==> src/rtl/stream_mux_pkg.sv <==
// rtl/stream_mux_pkg.sv - shared types and default constants for stream_mux_n
//
// Purpose : mode encoding, output-stage state encoding and the default
//           parameter values used by stream_mux_n and rr_arbiter.
// Ports   : none (package).

package stream_mux_pkg;

    localparam int DEF_N_CH   = 8;
    localparam int DEF_DATA_W = 8;
    localparam int STATS_W    = 16;

    typedef enum logic {
        MODE_FIXED = 1'b0,
        MODE_RR    = 1'b1
    } mux_mode_e;

    typedef enum logic {
        OUT_EMPTY = 1'b0,
        OUT_FULL  = 1'b1
    } out_state_e;

endpackage

==> src/rtl/rr_arbiter.sv <==
// rtl/rr_arbiter.sv - round-robin grant search and priority pointer
//
// Purpose : picks the first requesting channel searching upward from
//           (rr_ptr + 1) mod N, wrapping at N-1. The pointer moves to the
//           granted index only when the caller reports a real transfer.
// Ports   : clk, rst        clock, synchronous active-high reset
//           i_req[N]        per-channel request (in_valid)
//           i_upd           grant was consumed this cycle; advance pointer
//           o_gnt_vld       some channel requests
//           o_gnt_idx       index of the winning channel

module rr_arbiter
    import stream_mux_pkg::*;
#(
    parameter  int N     = DEF_N_CH,
    localparam int SEL_W = $clog2(N)
) (
    input  logic             clk,
    input  logic             rst,
    input  logic [N-1:0]     i_req,
    input  logic             i_upd,
    output logic             o_gnt_vld,
    output logic [SEL_W-1:0] o_gnt_idx
);

    logic [SEL_W-1:0] r_ptr;
    logic [SEL_W:0]   w_pos;
    logic [SEL_W-1:0] w_idx;
    logic             w_gnt_vld;
    logic [SEL_W-1:0] w_gnt_idx;

    // Reset to N-1 so that channel 0 is the first candidate.
    always_ff @(posedge clk) begin
        if (rst) begin
            r_ptr <= SEL_W'(N - 1);
        end else if (i_upd) begin
            r_ptr <= w_gnt_idx;
        end
    end

    // One extra bit on w_pos holds r_ptr + k (max 2N-1) before the wrap.
    always_comb begin
        w_gnt_vld = 1'b0;
        w_gnt_idx = '0;
        w_pos     = '0;
        w_idx     = '0;
        for (int k = 1; k <= N; k++) begin
            w_pos = {1'b0, r_ptr} + (SEL_W + 1)'(k);
            if (w_pos >= (SEL_W + 1)'(N)) begin
                w_pos = w_pos - (SEL_W + 1)'(N);
            end
            w_idx = w_pos[SEL_W-1:0];
            if (!w_gnt_vld && i_req[w_idx]) begin
                w_gnt_vld = 1'b1;
                w_gnt_idx = w_idx;
            end
        end
    end

    assign o_gnt_vld = w_gnt_vld;
    assign o_gnt_idx = w_gnt_idx;

endmodule

==> src/rtl/stream_mux_n.sv <==
// rtl/stream_mux_n.sv - N-channel stream multiplexer with one-entry output register
//
// Purpose : selects one input channel per cycle (fixed by sel, or round-robin)
//           into a registered output stage with valid/ready handshake.
// Ports   : clk, rst                 clock, synchronous active-high reset
//           mode                    0 = fixed select, 1 = round-robin
//           sel[SEL_W]              channel index in fixed mode
//           in_valid/in_ready[N_CH] per-channel handshake
//           in_data[N_CH*DATA_W]    channel i at [i*DATA_W +: DATA_W]
//           out_valid/out_ready     output handshake
//           out_data[DATA_W]        registered selected data
//           out_ch[SEL_W]           channel that supplied out_data
//           xfer_cnt[16]            saturating output-transfer count, present
//                                   only when STREAM_MUX_STATS_EN is defined

module stream_mux_n
    import stream_mux_pkg::*;
#(
    parameter  int N_CH   = DEF_N_CH,
    parameter  int DATA_W = DEF_DATA_W,
    localparam int SEL_W  = $clog2(N_CH)
) (
    input  logic                     clk,
    input  logic                     rst,
    input  logic                     mode,
    input  logic [SEL_W-1:0]         sel,
    input  logic [N_CH-1:0]          in_valid,
    input  logic [N_CH*DATA_W-1:0]   in_data,
    output logic [N_CH-1:0]          in_ready,
    output logic                     out_valid,
    output logic [DATA_W-1:0]        out_data,
    output logic [SEL_W-1:0]         out_ch,
    input  logic                     out_ready
`ifdef STREAM_MUX_STATS_EN
    ,
    output logic [STATS_W-1:0]       xfer_cnt
`endif
);

    mux_mode_e        w_mode;
    out_state_e       r_state;
    out_state_e       w_state_nxt;
    logic [DATA_W-1:0] r_data;
    logic [SEL_W-1:0] r_ch;

    logic             w_load_en;
    logic             w_fix_vld;
    logic [SEL_W-1:0] w_fix_idx;
    logic             w_rr_vld;
    logic [SEL_W-1:0] w_rr_idx;
    logic             w_gnt_vld;
    logic [SEL_W-1:0] w_gnt_idx;
    logic             w_in_xfer;
    logic             w_out_xfer;
    logic             w_rr_upd;
    logic [DATA_W-1:0] w_sel_data;

    assign w_mode     = mux_mode_e'(mode);
    assign out_valid  = (r_state == OUT_FULL);
    assign w_load_en  = !out_valid || out_ready;
    assign w_out_xfer = out_valid && out_ready;

    // Fixed select: an out-of-range sel (possible when N_CH is not a power
    // of two) simply matches no channel, so no grant is issued.
    always_comb begin
        w_fix_vld = 1'b0;
        w_fix_idx = '0;
        for (int i = 0; i < N_CH; i++) begin
            if (sel == SEL_W'(i) && in_valid[i]) begin
                w_fix_vld = 1'b1;
                w_fix_idx = SEL_W'(i);
            end
        end
    end

    // Pointer moves only on a round-robin transfer; fixed-mode traffic and
    // stalled cycles leave the fairness order untouched.
    assign w_rr_upd = (w_mode == MODE_RR) && w_in_xfer;

    rr_arbiter #(
        .N (N_CH)
    ) u_rr_arbiter (
        .clk       (clk),
        .rst       (rst),
        .i_req     (in_valid),
        .i_upd     (w_rr_upd),
        .o_gnt_vld (w_rr_vld),
        .o_gnt_idx (w_rr_idx)
    );

    always_comb begin
        w_gnt_vld = 1'b0;
        w_gnt_idx = '0;
        if (w_mode == MODE_RR) begin
            w_gnt_vld = w_rr_vld;
            w_gnt_idx = w_rr_idx;
        end else begin
            w_gnt_vld = w_fix_vld;
            w_gnt_idx = w_fix_idx;
        end
    end

    // The grant only ever goes to a valid channel, so granting while the
    // output can load is exactly an input transfer.
    assign w_in_xfer = !rst && w_gnt_vld && w_load_en;

    // in_ready is built from the grant only; in_data never feeds it.
    always_comb begin
        in_ready = '0;
        if (!rst && w_gnt_vld) begin
            in_ready[w_gnt_idx] = w_load_en;
        end
    end

    always_comb begin
        w_sel_data = '0;
        for (int i = 0; i < N_CH; i++) begin
            if (w_gnt_idx == SEL_W'(i)) begin
                w_sel_data = in_data[i*DATA_W +: DATA_W];
            end
        end
    end

    always_ff @(posedge clk) begin
        if (rst) begin
            r_state <= OUT_EMPTY;
        end else begin
            r_state <= w_state_nxt;
        end
    end

    always_comb begin
        w_state_nxt = r_state;
        case (r_state)
            OUT_EMPTY: begin
                if (w_in_xfer) begin
                    w_state_nxt = OUT_FULL;
                end
            end
            OUT_FULL: begin
                if (w_out_xfer && !w_in_xfer) begin
                    w_state_nxt = OUT_EMPTY;
                end
            end
            default: w_state_nxt = OUT_EMPTY;
        endcase
    end

    // Payload only loads on an input transfer, so it holds while stalled.
    always_ff @(posedge clk) begin
        if (rst) begin
            r_data <= '0;
            r_ch   <= '0;
        end else if (w_in_xfer) begin
            r_data <= w_sel_data;
            r_ch   <= w_gnt_idx;
        end
    end

    assign out_data = r_data;
    assign out_ch   = r_ch;

`ifdef STREAM_MUX_STATS_EN
    logic [STATS_W-1:0] r_xfer_cnt;

    always_ff @(posedge clk) begin
        if (rst) begin
            r_xfer_cnt <= '0;
        end else if (w_out_xfer && (r_xfer_cnt != {STATS_W{1'b1}})) begin
            r_xfer_cnt <= r_xfer_cnt + 1'b1;
        end
    end

    assign xfer_cnt = r_xfer_cnt;
`endif

endmodule

==> config.mk <==
export PLATFORM = asap7
export DESIGN_NAME = stream_mux_n
export DESIGN_NICKNAME = d
export VERILOG_FILES = /design/src/rtl/stream_mux_pkg.sv /design/src/rtl/rr_arbiter.sv /design/src/rtl/stream_mux_n.sv
export SDC_FILE = /design/constraint.sdc
export NUM_CORES = 1
export LEC_CHECK = 0
export BUFFER_PORTS_ARGS = -buffer_cell BUFx2_ASAP7_75t_R
export CORE_AREA = 2 2 10.6 10.8
export CORNER = TC
export DETAILED_ROUTE_END_ITERATION = 8
export DIE_AREA = 0 0 12.6 12.8
export GPL_TIMING_DRIVEN = 0
export PLACE_DENSITY = 0.92
export SLEW_MARGIN = 25
export SYNTH_ARGS = -nofsm -noshare
export SYNTH_HDL_FRONTEND = slang
export SYNTH_SLANG_ARGS = --single-unit
export TNS_END_PERCENT = 20
==> constraint.sdc <==
# times in ps, capacitances in fF
create_clock -name clk -period 620 [get_ports clk]
set_clock_uncertainty 20 [all_clocks]
set_input_delay 124 -clock clk [delete_from_list [all_inputs] [get_ports clk]]
set_output_delay 124 -clock clk [all_outputs]
set_load 1 [all_outputs]
==> asap7_excerpts/config.mk <==
# Excerpt of asap7/config.mk
# The design's config.mk overrides what is set with ?=.
export DONT_USE_CELLS          = *x1p*_ASAP7* *xp*_ASAP7*
export DONT_USE_CELLS          += SDF* ICG*
export PLACE_DENSITY ?= 0.60
export MIN_ROUTING_LAYER       ?= M2
export MIN_CLK_ROUTING_LAYER   ?= M4
export MAX_ROUTING_LAYER       ?= M7
==> asap7_excerpts/tech.lef <==
# Excerpt of asap7/lef/asap7_tech_1x_201209.lef
LAYER M2
  TYPE ROUTING ;
  DIRECTION HORIZONTAL ;
  WIDTH 0.018 ;
  PITCH 0.045 0.036 ;
END M2
LAYER M3
  TYPE ROUTING ;
  DIRECTION VERTICAL ;
  PITCH 0.036 ;
  WIDTH 0.018 ;
END M3
LAYER M4
  TYPE ROUTING ;
  DIRECTION HORIZONTAL ;
  PITCH 0.048 ;
  WIDTH 0.024 ;
END M4
LAYER M5
  TYPE ROUTING ;
  DIRECTION VERTICAL ;
  PITCH 0.048 ;
  WIDTH 0.024 ;
END M5
LAYER M6
  TYPE ROUTING ;
  DIRECTION HORIZONTAL ;
  PITCH 0.064 ;
  WIDTH 0.032 ;
END M6
LAYER M7
  TYPE ROUTING ;
  DIRECTION VERTICAL ;
  PITCH 0.064 ;
  WIDTH 0.032 ;
  TYPE ROUTING ;
  DIRECTION VERTICAL ;
END M7
# Excerpt of asap7/lef/asap7sc7p5t_28_R_1x_220121a.lef
SITE asap7sc7p5t
  CLASS CORE ;
  SIZE 0.054 BY 0.270 ;
END asap7sc7p5t
==> asap7_excerpts/setRC.tcl <==
# Excerpt of asap7/setRC.tcl
# kohm/um and fF/um, for estimates until the routed wires are extracted.
set_layer_rc -layer M2 -resistance 4.62311E-02 -capacitance 1.84542E-01
set_layer_rc -layer M3 -resistance 3.63251E-02 -capacitance 1.53955E-01
set_layer_rc -layer M4 -resistance 2.03083E-02 -capacitance 1.89434E-01
set_layer_rc -layer M5 -resistance 1.93005E-02 -capacitance 1.71593E-01
set_layer_rc -layer M6 -resistance 1.18619E-02 -capacitance 1.76146E-01
set_layer_rc -layer M7 -resistance 1.25311E-02 -capacitance 1.47030E-01
set_wire_rc -signal -resistance 3.23151E-02 -capacitance 1.73323E-01
set_wire_rc -clock -resistance 5.13971E-02 -capacitance 1.44549E-01
==> asap7_excerpts/cells.lib <==
/* An excerpt, not the whole library; the values are those that the flow read. Cells: for some kinds
   of gate, the type with the most instances after synthesis. It also covers part of the worst setup
   path after layout. Some of that path's arcs have their delay table, in full. Of an arc's
   conditions, only those that set its delay on the path are kept. Further tables are examples, with
   their first few index points only. All files have the units and conditions of the first. Other
   cells, attributes and tables are omitted. */
/* asap7/lib/NLDM/asap7sc7p5t_AO_RVT_TT_nldm_211120.lib.gz */
library (asap7sc7p5t_AO_RVT_TT_nldm_211120) {
  delay_model : table_lookup;
  capacitive_load_unit (1,ff);
  leakage_power_unit : "1pW";
  time_unit : "1ps";
  voltage_unit : "1V";
  nom_temperature : 25;
  nom_voltage : 0.7;
  operating_conditions (PVT_0P7V_25C) {
    process : 1;
    temperature : 25;
    voltage : 0.7;
  }
  lu_table_template (delay_template_7x7_x1) {
    variable_1 : input_net_transition;
    variable_2 : total_output_net_capacitance;
  }
  cell (AO21x1_ASAP7_75t_R) {
    area : 0.08748;
    leakage_power () {
      value : 121.333;
    }
    pin (Y) {
      direction : output;
      function : "(A1 * A2) + (B)";
    }
    pin (A1) {
      direction : input;
      capacitance : 0.556025;
    }
    pin (A2) {
      direction : input;
      capacitance : 0.57002;
    }
    pin (B) {
      direction : input;
      capacitance : 0.570737;
    }
  }
  cell (AO221x1_ASAP7_75t_R) {
    area : 0.1458;
    pin (Y) {
      direction : output;
      function : "(A1 * A2) + (B1 * B2) + (C)";
      timing () {
        related_pin : "C";
        timing_sense : positive_unate;
        timing_type : combinational;
        when : "(A1 * !A2 * B1 * !B2)";
        cell_fall (delay_template_7x7_x1) {
          index_1 ("5, 10, 20, 40, 80, 160, 320");
          index_2 ("0.72, 1.44, 2.88, 5.76, 11.52, 23.04, 46.08");
          values ( \
            "29.3357, 32.9187, 38.8571, 49.1869, 68.3254, 105.827, 180.539", \
            "30.5744, 34.1732, 40.1273, 50.4464, 69.597, 107.093, 181.801", \
            "33.0316, 36.6469, 42.5917, 52.9165, 72.0667, 109.566, 184.281", \
            "37.7708, 41.3825, 47.3508, 57.5929, 76.772, 114.264, 188.982", \
            "45.1711, 48.9458, 55.1423, 65.6682, 84.9871, 122.51, 197.221", \
            "55.6067, 59.6719, 66.0975, 76.8383, 96.315, 134.085, 208.878", \
            "70.2011, 74.6807, 81.5841, 92.6948, 112.337, 150.068, 225.149" \
          );
        }
      }
    }
    pin (A1) {
      direction : input;
      capacitance : 0.47191;
    }
    pin (A2) {
      direction : input;
      capacitance : 0.437606;
    }
    pin (B1) {
      direction : input;
      capacitance : 0.517836;
    }
    pin (B2) {
      direction : input;
      capacitance : 0.484954;
    }
    pin (C) {
      direction : input;
      capacitance : 0.481658;
    }
  }
}
/* asap7/lib/NLDM/asap7sc7p5t_INVBUF_RVT_TT_nldm_220122.lib.gz */
library (asap7sc7p5t_INVBUF_RVT_TT_nldm_211120) {
  lu_table_template (delay_template_7x7_x1) {
    variable_1 : input_net_transition;
    variable_2 : total_output_net_capacitance;
  }
  cell (BUFx6f_ASAP7_75t_R) {
    area : 0.1458;
    pin (Y) {
      direction : output;
      function : "A";
      timing () {
        related_pin : "A";
        timing_sense : positive_unate;
        timing_type : combinational;
        cell_rise (delay_template_7x7_x1) {
          index_1 ("5, 10, 20, 40, 80, 160, 320");
          index_2 ("2.88, 5.76, 11.52, 23.04, 46.08, 92.16, 184.32");
          values ( \
            "14.6889, 17.1104, 21.3629, 29.3102, 44.8283, 75.684, 137.297", \
            "16.4199, 18.8364, 23.095, 31.0416, 46.5694, 77.4367, 139.047", \
            "19.7255, 22.1322, 26.3731, 34.3126, 49.7557, 80.5637, 142.182", \
            "24.7103, 27.1907, 31.4782, 39.4574, 54.9336, 85.8037, 147.427", \
            "31.5073, 34.1041, 38.4662, 46.4557, 61.9693, 92.7839, 154.335", \
            "40.4254, 43.3018, 47.886, 55.9021, 71.342, 102.21, 164.215", \
            "51.7087, 55.0676, 60.1395, 68.4044, 83.7605, 114.497, 176.085" \
          );
        }
      }
    }
    pin (A) {
      direction : input;
      capacitance : 1.20287;
    }
  }
  cell (INVx1_ASAP7_75t_R) {
    area : 0.04374;
    leakage_power () {
      value : 51.1588;
    }
    pin (Y) {
      direction : output;
      function : "!A";
    }
    pin (A) {
      direction : input;
      capacitance : 0.619928;
    }
  }
}
/* asap7/lib/NLDM/asap7sc7p5t_OA_RVT_TT_nldm_211120.lib.gz */
library (asap7sc7p5t_OA_RVT_TT_nldm_211120) {
  power_lut_template (power_template_7x7_x1) {
    variable_1 : input_transition_time;
    variable_2 : total_output_net_capacitance;
  }
  cell (OA21x2_ASAP7_75t_R) {
    area : 0.10206;
    leakage_power () {
      value : 177.822;
    }
    pin (Y) {
      direction : output;
      function : "(A1 * B) + (A2 * B)";
      internal_power () {
        related_pin : "B";
        when : "(!A1 * A2)";
        rise_power (power_template_7x7_x1) {
          index_1 ("5, 10, 20");
          index_2 ("1.44, 2.88, 5.76");
          values ( \
            "0.171632, 0.179926, 0.188341", \
            "0.167973, 0.176017, 0.184647", \
            "0.163838, 0.167562, 0.176935" \
          );
        }
      }
    }
    pin (A1) {
      direction : input;
      capacitance : 0.554684;
    }
    pin (A2) {
      direction : input;
      capacitance : 0.584891;
    }
    pin (B) {
      direction : input;
      capacitance : 0.572654;
    }
  }
}
/* asap7/lib/NLDM/asap7sc7p5t_SEQ_RVT_TT_nldm_220123.lib */
library (asap7sc7p5t_SEQ_RVT_TT_nldm_220123) {
  lu_table_template (delay_template_7x7) {
    variable_1 : input_net_transition;
    variable_2 : total_output_net_capacitance;
  }
  cell (DFFHQNx2_ASAP7_75t_R) {
    area : 0.30618;
    pin (QN) {
      direction : output;
      function : "IQN";
      timing () {
        related_pin : "CLK";
        timing_sense : non_unate;
        timing_type : rising_edge;
        cell_rise (delay_template_7x7) {
          index_1 ("5, 10, 20, 40, 80, 160, 320");
          index_2 ("1.44, 2.88, 5.76, 11.52, 23.04, 46.08, 92.16");
          values ( \
            "54.122, 59.7977, 68.7304, 83.0843, 107.644, 153.85, 244.986", \
            "55.8866, 61.5686, 70.4949, 84.8516, 109.411, 155.613, 246.751", \
            "59.1158, 64.8046, 73.7333, 88.09, 112.649, 158.848, 249.989", \
            "64.5483, 70.2242, 79.159, 93.5136, 118.073, 164.279, 255.417", \
            "72.0655, 77.7574, 86.6916, 101.045, 125.598, 171.812, 262.94", \
            "82.2183, 87.9174, 96.8576, 111.216, 135.762, 181.984, 273.118", \
            "95.6034, 101.281, 110.219, 124.579, 149.152, 195.349, 286.593" \
          );
        }
      }
    }
    pin (CLK) {
      direction : input;
      capacitance : 0.474859;
    }
    pin (D) {
      direction : input;
      capacitance : 0.559029;
    }
    ff (IQN,IQNN) {
      clocked_on : "CLK";
      next_state : "!D";
    }
  }
}
/* asap7/lib/NLDM/asap7sc7p5t_SIMPLE_RVT_TT_nldm_211120.lib.gz */
library (asap7sc7p5t_SIMPLE_RVT_TT_nldm_211120) {
  power_lut_template (power_template_7x7_x1) {
    variable_1 : input_transition_time;
    variable_2 : total_output_net_capacitance;
  }
  cell (AND3x1_ASAP7_75t_R) {
    area : 0.08748;
    leakage_power () {
      value : 100.76;
    }
    pin (Y) {
      direction : output;
      function : "(A * B * C)";
      internal_power () {
        related_pin : "C";
        rise_power (power_template_7x7_x1) {
          index_1 ("5, 10, 20");
          index_2 ("0.72, 1.44");
          values ( \
            "0.0961498, 0.100344", \
            "0.092988, 0.09699", \
            "0.0883267, 0.0919577" \
          );
        }
      }
    }
    pin (A) {
      direction : input;
      capacitance : 0.589755;
    }
    pin (B) {
      direction : input;
      capacitance : 0.553015;
    }
    pin (C) {
      direction : input;
      capacitance : 0.55229;
    }
  }
}
== Cells and area after synthesis, for the excerpt's cell types ==
{| class="wikitable"
|+ Instances and area
! library cell !! count !! area of all instances (um^2)
|-
| AND3x1 || 50 || 4.374
|-
| INVx1 || 25 || 1.094
|-
| OA21x2 || 24 || 2.449
|-
| AO21x1 || 18 || 1.575
|-
| AO221x1 || 7 || 1.021
|-
| BUFx6f || 4 || 0.583
|-
| other types (31) || 219 || 27.002
|-
| total || 347 || 38.098
|}

== Worst setup path after layout, arc by arc ==
Extracted parasitics: loads include the wires, and delays are computed at the effective capacitance, not at the whole load.

* Kind: flip-flop to output port
* Clock arrival at the launching flip-flop: 44.8 ps

{| class="wikitable"
|+ Arc by arc
! library cell !! timing arc !! transitions !! input wire delay (ps) !! input slew (ps) !! fanout !! load (fF) !! arc delay (ps) !! output arrival (ps)
|-
| DFFHQNx2 || CLK->QN || rise->rise || 0.0 || 28.4 || 7 || 9.97 || 85.3 || 130.1
|-
| BUFx6f || A->Y || rise->rise || 2.3 || 63.7 || 5 || 8.16 || 32.6 || 165.1
|-
| NAND2x2 || A->Y || rise->fall || 1.3 || 18.8 || 2 || 1.09 || 9.7 || 176.1
|-
| OA211x2 || B->Y || fall->fall || 0.1 || 10.8 || 4 || 4.26 || 44.0 || 220.2
|-
| OR3x1 || B->Y || fall->fall || 0.5 || 26.0 || 2 || 1.85 || 37.6 || 258.2
|-
| AND4x2 || D->Y || fall->fall || 0.1 || 20.1 || 5 || 4.16 || 29.0 || 287.3
|-
| AND5x2 || B->Y || fall->fall || 0.7 || 19.3 || 1 || 0.63 || 27.1 || 315.1
|-
| AO221x1 || C->Y || fall->fall || 0.0 || 8.5 || 2 || 1.73 || 34.9 || 350.1
|-
| OR5x1 || E->Y || fall->fall || 0.3 || 19.5 || 1 || 2.13 || 56.1 || 406.5
|-
| BUFx6f || A->Y || fall->fall || 0.4 || 27.4 || 3 || 4.59 || 24.7 || 431.6
|-
| BUFx6f || A->Y || fall->fall || 0.4 || 10.7 || 2 || 1.78 || 17.0 || 449.1
|-
| AND3x4 || B->Y || fall->fall || 0.2 || 6.7 || 3 || 2.81 || 25.9 || 475.2
|-
| AND2x4 || B->Y || fall->fall || 0.5 || 12.2 || 1 || 1.52 || 19.3 || 495.1
|-
| BUFx6f || A->Y || fall->fall || 0.2 || 7.5 || 1 || 1.42 || 15.6 || 510.8
|}

* Data arrival time: 511.0 ps
* Required time: 476.0 ps
* Path slack: -35.0 ps

==> metrics.md <==
| Metric | Value |
|---|---|
| CTS Root Cell | `BUFx2` |
| TritonCTS clock tree | `done` |
| Logic pwr share | `between 70 and 80%` |
| Post-Syn Area | `38.1 sq um` |
| Sw Share | `between 40% and 50%` |
| Post-synth cell types | `37` |
| Worst EP required | `around 480 ps` |
| CP max FO | `7` |
| IO buf count | `96` |
| Syn_nets | `roughly 430` |
| Tcrit/Tclk final | `106%` |
| Status | `complete, but fails checks` |
| Largest net degree at the start of global routing | `19` |
| Placement Rows | `32` |
| DRC | `0` |
| Die ar. | `about 160 sq um` |
| PD cells | `4400 nW/um^2` |
| FF+latch count, synth | `15` |
| Starting Density | `51.7%` |
| Sequential power share | `15.5%` |
| Clock power frac | `7.3%` |
| Die H | `12.8 microns` |
| Nets | `554` |
| I/O Pins | `slightly below 100` |
| First-pass GRT wire length | `between 1.5 and 2 mm` |
| Detail Route Antenna Nets | `0` |
| Cells after synthesis | `around 350` |
| Clock slew at reported path FFs | `28 ps` |
| Maximum clock path buffer count | `2` |
| Yosys warns | `1` |
| Vias in the first global route | `roughly 3800` |
| Final Hold Viols | `0` |
| CP arrival | `slightly above 500 ps` |
| Worst setup EP type | `primary output` |
| Share of layout cells above drive strength 1 | `58.0%` |
| Final setup fails | `8` |
| Final RePlAce weighted congestion | `around 0.62` |
| WL per Instance | `2.49 microns` |
| CP Class | `reg -> out` |
| Half-perimeter wire length after placement | `between 1 and 1.5 mm` |
| Worst vdd ir | `0.000986 V` |
| PnR worst setup slack | `-35.0 ps` |
| DIE WIDTH | `approximately 13 microns` |
| Unrepaired setup endpoints after global routing | `yes` |
| Synthesized area per cell | `~0.11 sq um` |
| GRT overflow | `0` |
| Slew margin rel. | `about three quarters` |
| Area growth from synthesis to layout | `34.5%` |
| Clock Latency Late Sink | `between 40 and 50 ps` |
| Gr usage total | `about a tenth` |
| Ant diodes | `0` |
| Worst hold path type | `reg -> reg` |
| Cell Int Power | `between 0.1 and 0.15 mW` |
| Seq/Total Area, Yosys | `between 10% and 20%` |
| R2R depth | `15` |
| Pre-antenna DRT Iters | `4` |
| Leak pwr | `between 40 and 50 nW` |
| Slew at the pin with the worst max-slew slack | `between 70 and 80 ps` |
| Switching pwr | `between 0.09 and 0.1 mW` |
| Failing checks | `setup timing` |
| Post-Route WL | `1.34 mm` |
| Overall Power | `between 0.2 and 0.25 mW` |
| Fmax | `1530 MHz` |
| Final Max Slew Viols | `0` |
| Number of H-tree levels | `1` |
| Via/cell ratio | `between 8 and 9` |
| CTS Buf Count | `3` |
| Setup WS pre-CTS | `-46.7 ps` |
| 1st-iter DRT viols | `~190` |
| Post-layout min period | `about 660 ps` |
| Fill cells | `~350` |
| CTS Sinks | `15` |
| Core ar. | `between 70 and 80 sq um` |
| CP startpoint kind | `flip-flop` |
| Via count | `around 4300` |
| Max-capacitance violation count | `0` |
| Hold path depth | `2` |
| Cts hold-fix bufs | `0` |
## synthesized netlist by cell type, drive strengths merged
master	n	share of area, %
AND4	11	2.9
AO31	1	0.61
AO32	6	1.8
OAI21	4	1.2
AO21	20	4.7
AOI22	4	1.5
OAI22	1	0.38
XNOR2	5	2.1
AO211	4	2.4
NOR3	6	2.5
OA211	18	5.5
AND5	2	0.61
OA22	1	0.38
BUF	22	5.2
AND2	44	10
INV	27	3.2
XOR2	2	0.84
OR4	13	3.5
AOI21	2	0.61
OA31	5	2.9
DFFHQN	15	11
OR3	15	3.4
OR5	3	0.92
AO221	7	2.7
OR2	1	0.23
NOR2	5	1.1
AO22	3	1.0
NAND2	19	4.5
OA21	24	6.4
AND3	50	11
AOI211	7	3.2
## cell type report
| class | count | area, sq um | share of cell area [%] |
|---|---|---|---|
| Timing Repair Buffer | 126 | 9.94 | 19.4 |
| Buffer | 19 | 1.87 | 3.64 |
| Inverter | 27 | 1.24 | 2.42 |
| Clock buffer | 4 | 0.292 | 0.569 |
| Tap cell | 64 | 1.87 | 3.64 |
| Sequential cell | 15 | 4.39 | 8.56 |
| Multi-Input combinational cell | 283 | 31.7 | 61.8 |
## per-layer routing
metal  wire, microns  vias up  track usage (%)
M1                 -     1555                -
M2               401     2206             19.4
M3               652      482             19.9
M4               182       99             1.84
M5                98        4             3.82
M6                 2        0            0.150
M7                 0        -           0.0716
## sequential cells by signal (all words and copies together), names as in the netlist
name                cells
out_data                8
out_ch                  3
u_rr_arbiter.r_ptr      3
out_valid               1
## stage by stage
step | std cells | hold slack (ps) | area, sq um | setup TNS (ps) | utilization, %
finish | 538 | 50.0 | 51.2 | -228 | 69.5
global route | 538 | 52.0 | 51.2 | -269 | 69.5
CTS | 532 | 50.3 | 50.5 | -124 | 68.6
detailed placement | 507 | 50.0 | 47.0 | -355 | 63.7
global placement | 507 | 47.8 | 47.0 | -331 | 63.7
floorplan | 347 | 46.2 | 38.1 | 0 | -
## worst max-delay path, stage by stage, from the launching register on
cell and delay (ps):
DFFHQNx2 85, BUFx6f 33, NAND2x2 10, OA211x2 44, OR3x1 38, AND4x2 29, AND5x2 27, AO221x1 35
OR5x1 56, BUFx6f 25, BUFx6f 17, AND3x4 26, AND2x4 19, BUFx6f 16
## worst paths after layout
kind | from | endpoint | slack, ps
worst min register to register | out_valid$_SDFF_PP0_ | out_valid$_SDFF_PP0_ | 50
worst max-delay path | u_rr_arbiter.r_ptr[1]$_SDFFE_PP1P_ | in_ready[3] | -35
worst min-delay path | out_valid$_SDFF_PP0_ | out_valid$_SDFF_PP0_ | 50
worst max register to register | u_rr_arbiter.r_ptr[1]$_SDFFE_PP1P_ | out_data[6]$_SDFFE_PP0P_ | 47
## logic make-up after synthesis
| kind of cell | after synthesis | synth area share, % |
|---|---|---|
| DFF | 15 | 11.5 |
| buffers and inverters | 49 | 8.42 |
| AOI/OAI and AO/OA | 107 | 35.4 |
| and+or+nand+nor | 169 | 41.7 |
| xor gates and xnor gates | 7 | 2.95 |
## layout by cell type, fill, tap and decap left out, types with 3 or more instances in the layout
master and count:
AND2x2 36, AND2x4 7, AND3x1 49, AND4x1 9, AO211x2 4, AO21x1 17
AO21x2 3, AO221x1 6, AO22x1 3, AO32x1 6, AOI211x1 7, AOI22x1 4
BUFx2 102, BUFx3 37, BUFx6f 9, DFFHQNx1 14, INVx1 24, NAND2x1 16
NAND2x2 3, NOR2x1 3, NOR3x1 5, OA211x2 18, OA21x2 24, OA31x2 5
OAI21x1 4, OR3x1 12, OR3x2 3, OR4x1 13, OR5x1 3, XNOR2x2 5
## power groups by stage
stage | clock (mW) | sequential (mW) | combinational (mW)
6_report | 0.0164 | 0.0351 | 0.174
5_1_grt | 0.0169 | 0.0352 | 0.179
4_1_cts | 0.0161 | 0.0350 | 0.165
3_5_place_dp | 0 | 0.0359 | 0.151
3_3_place_gp | 0 | 0.0359 | 0.148
2_1_floorplan | 0 | 0.0358 | 0.123
## timing repair
| action | in CTS | in global routing |
|---|---|---|
| gates resized for setup | 38 | 4 |
| pin swaps | 24 | 16 |
| setup buffers | 23 | 6 |
| hold endpoints to repair | 0 | 0 |
| gates cloned | 1 | 0 |
| setup endpoints to repair | 8 | 8 |
Power figures use the tool's default switching activity.
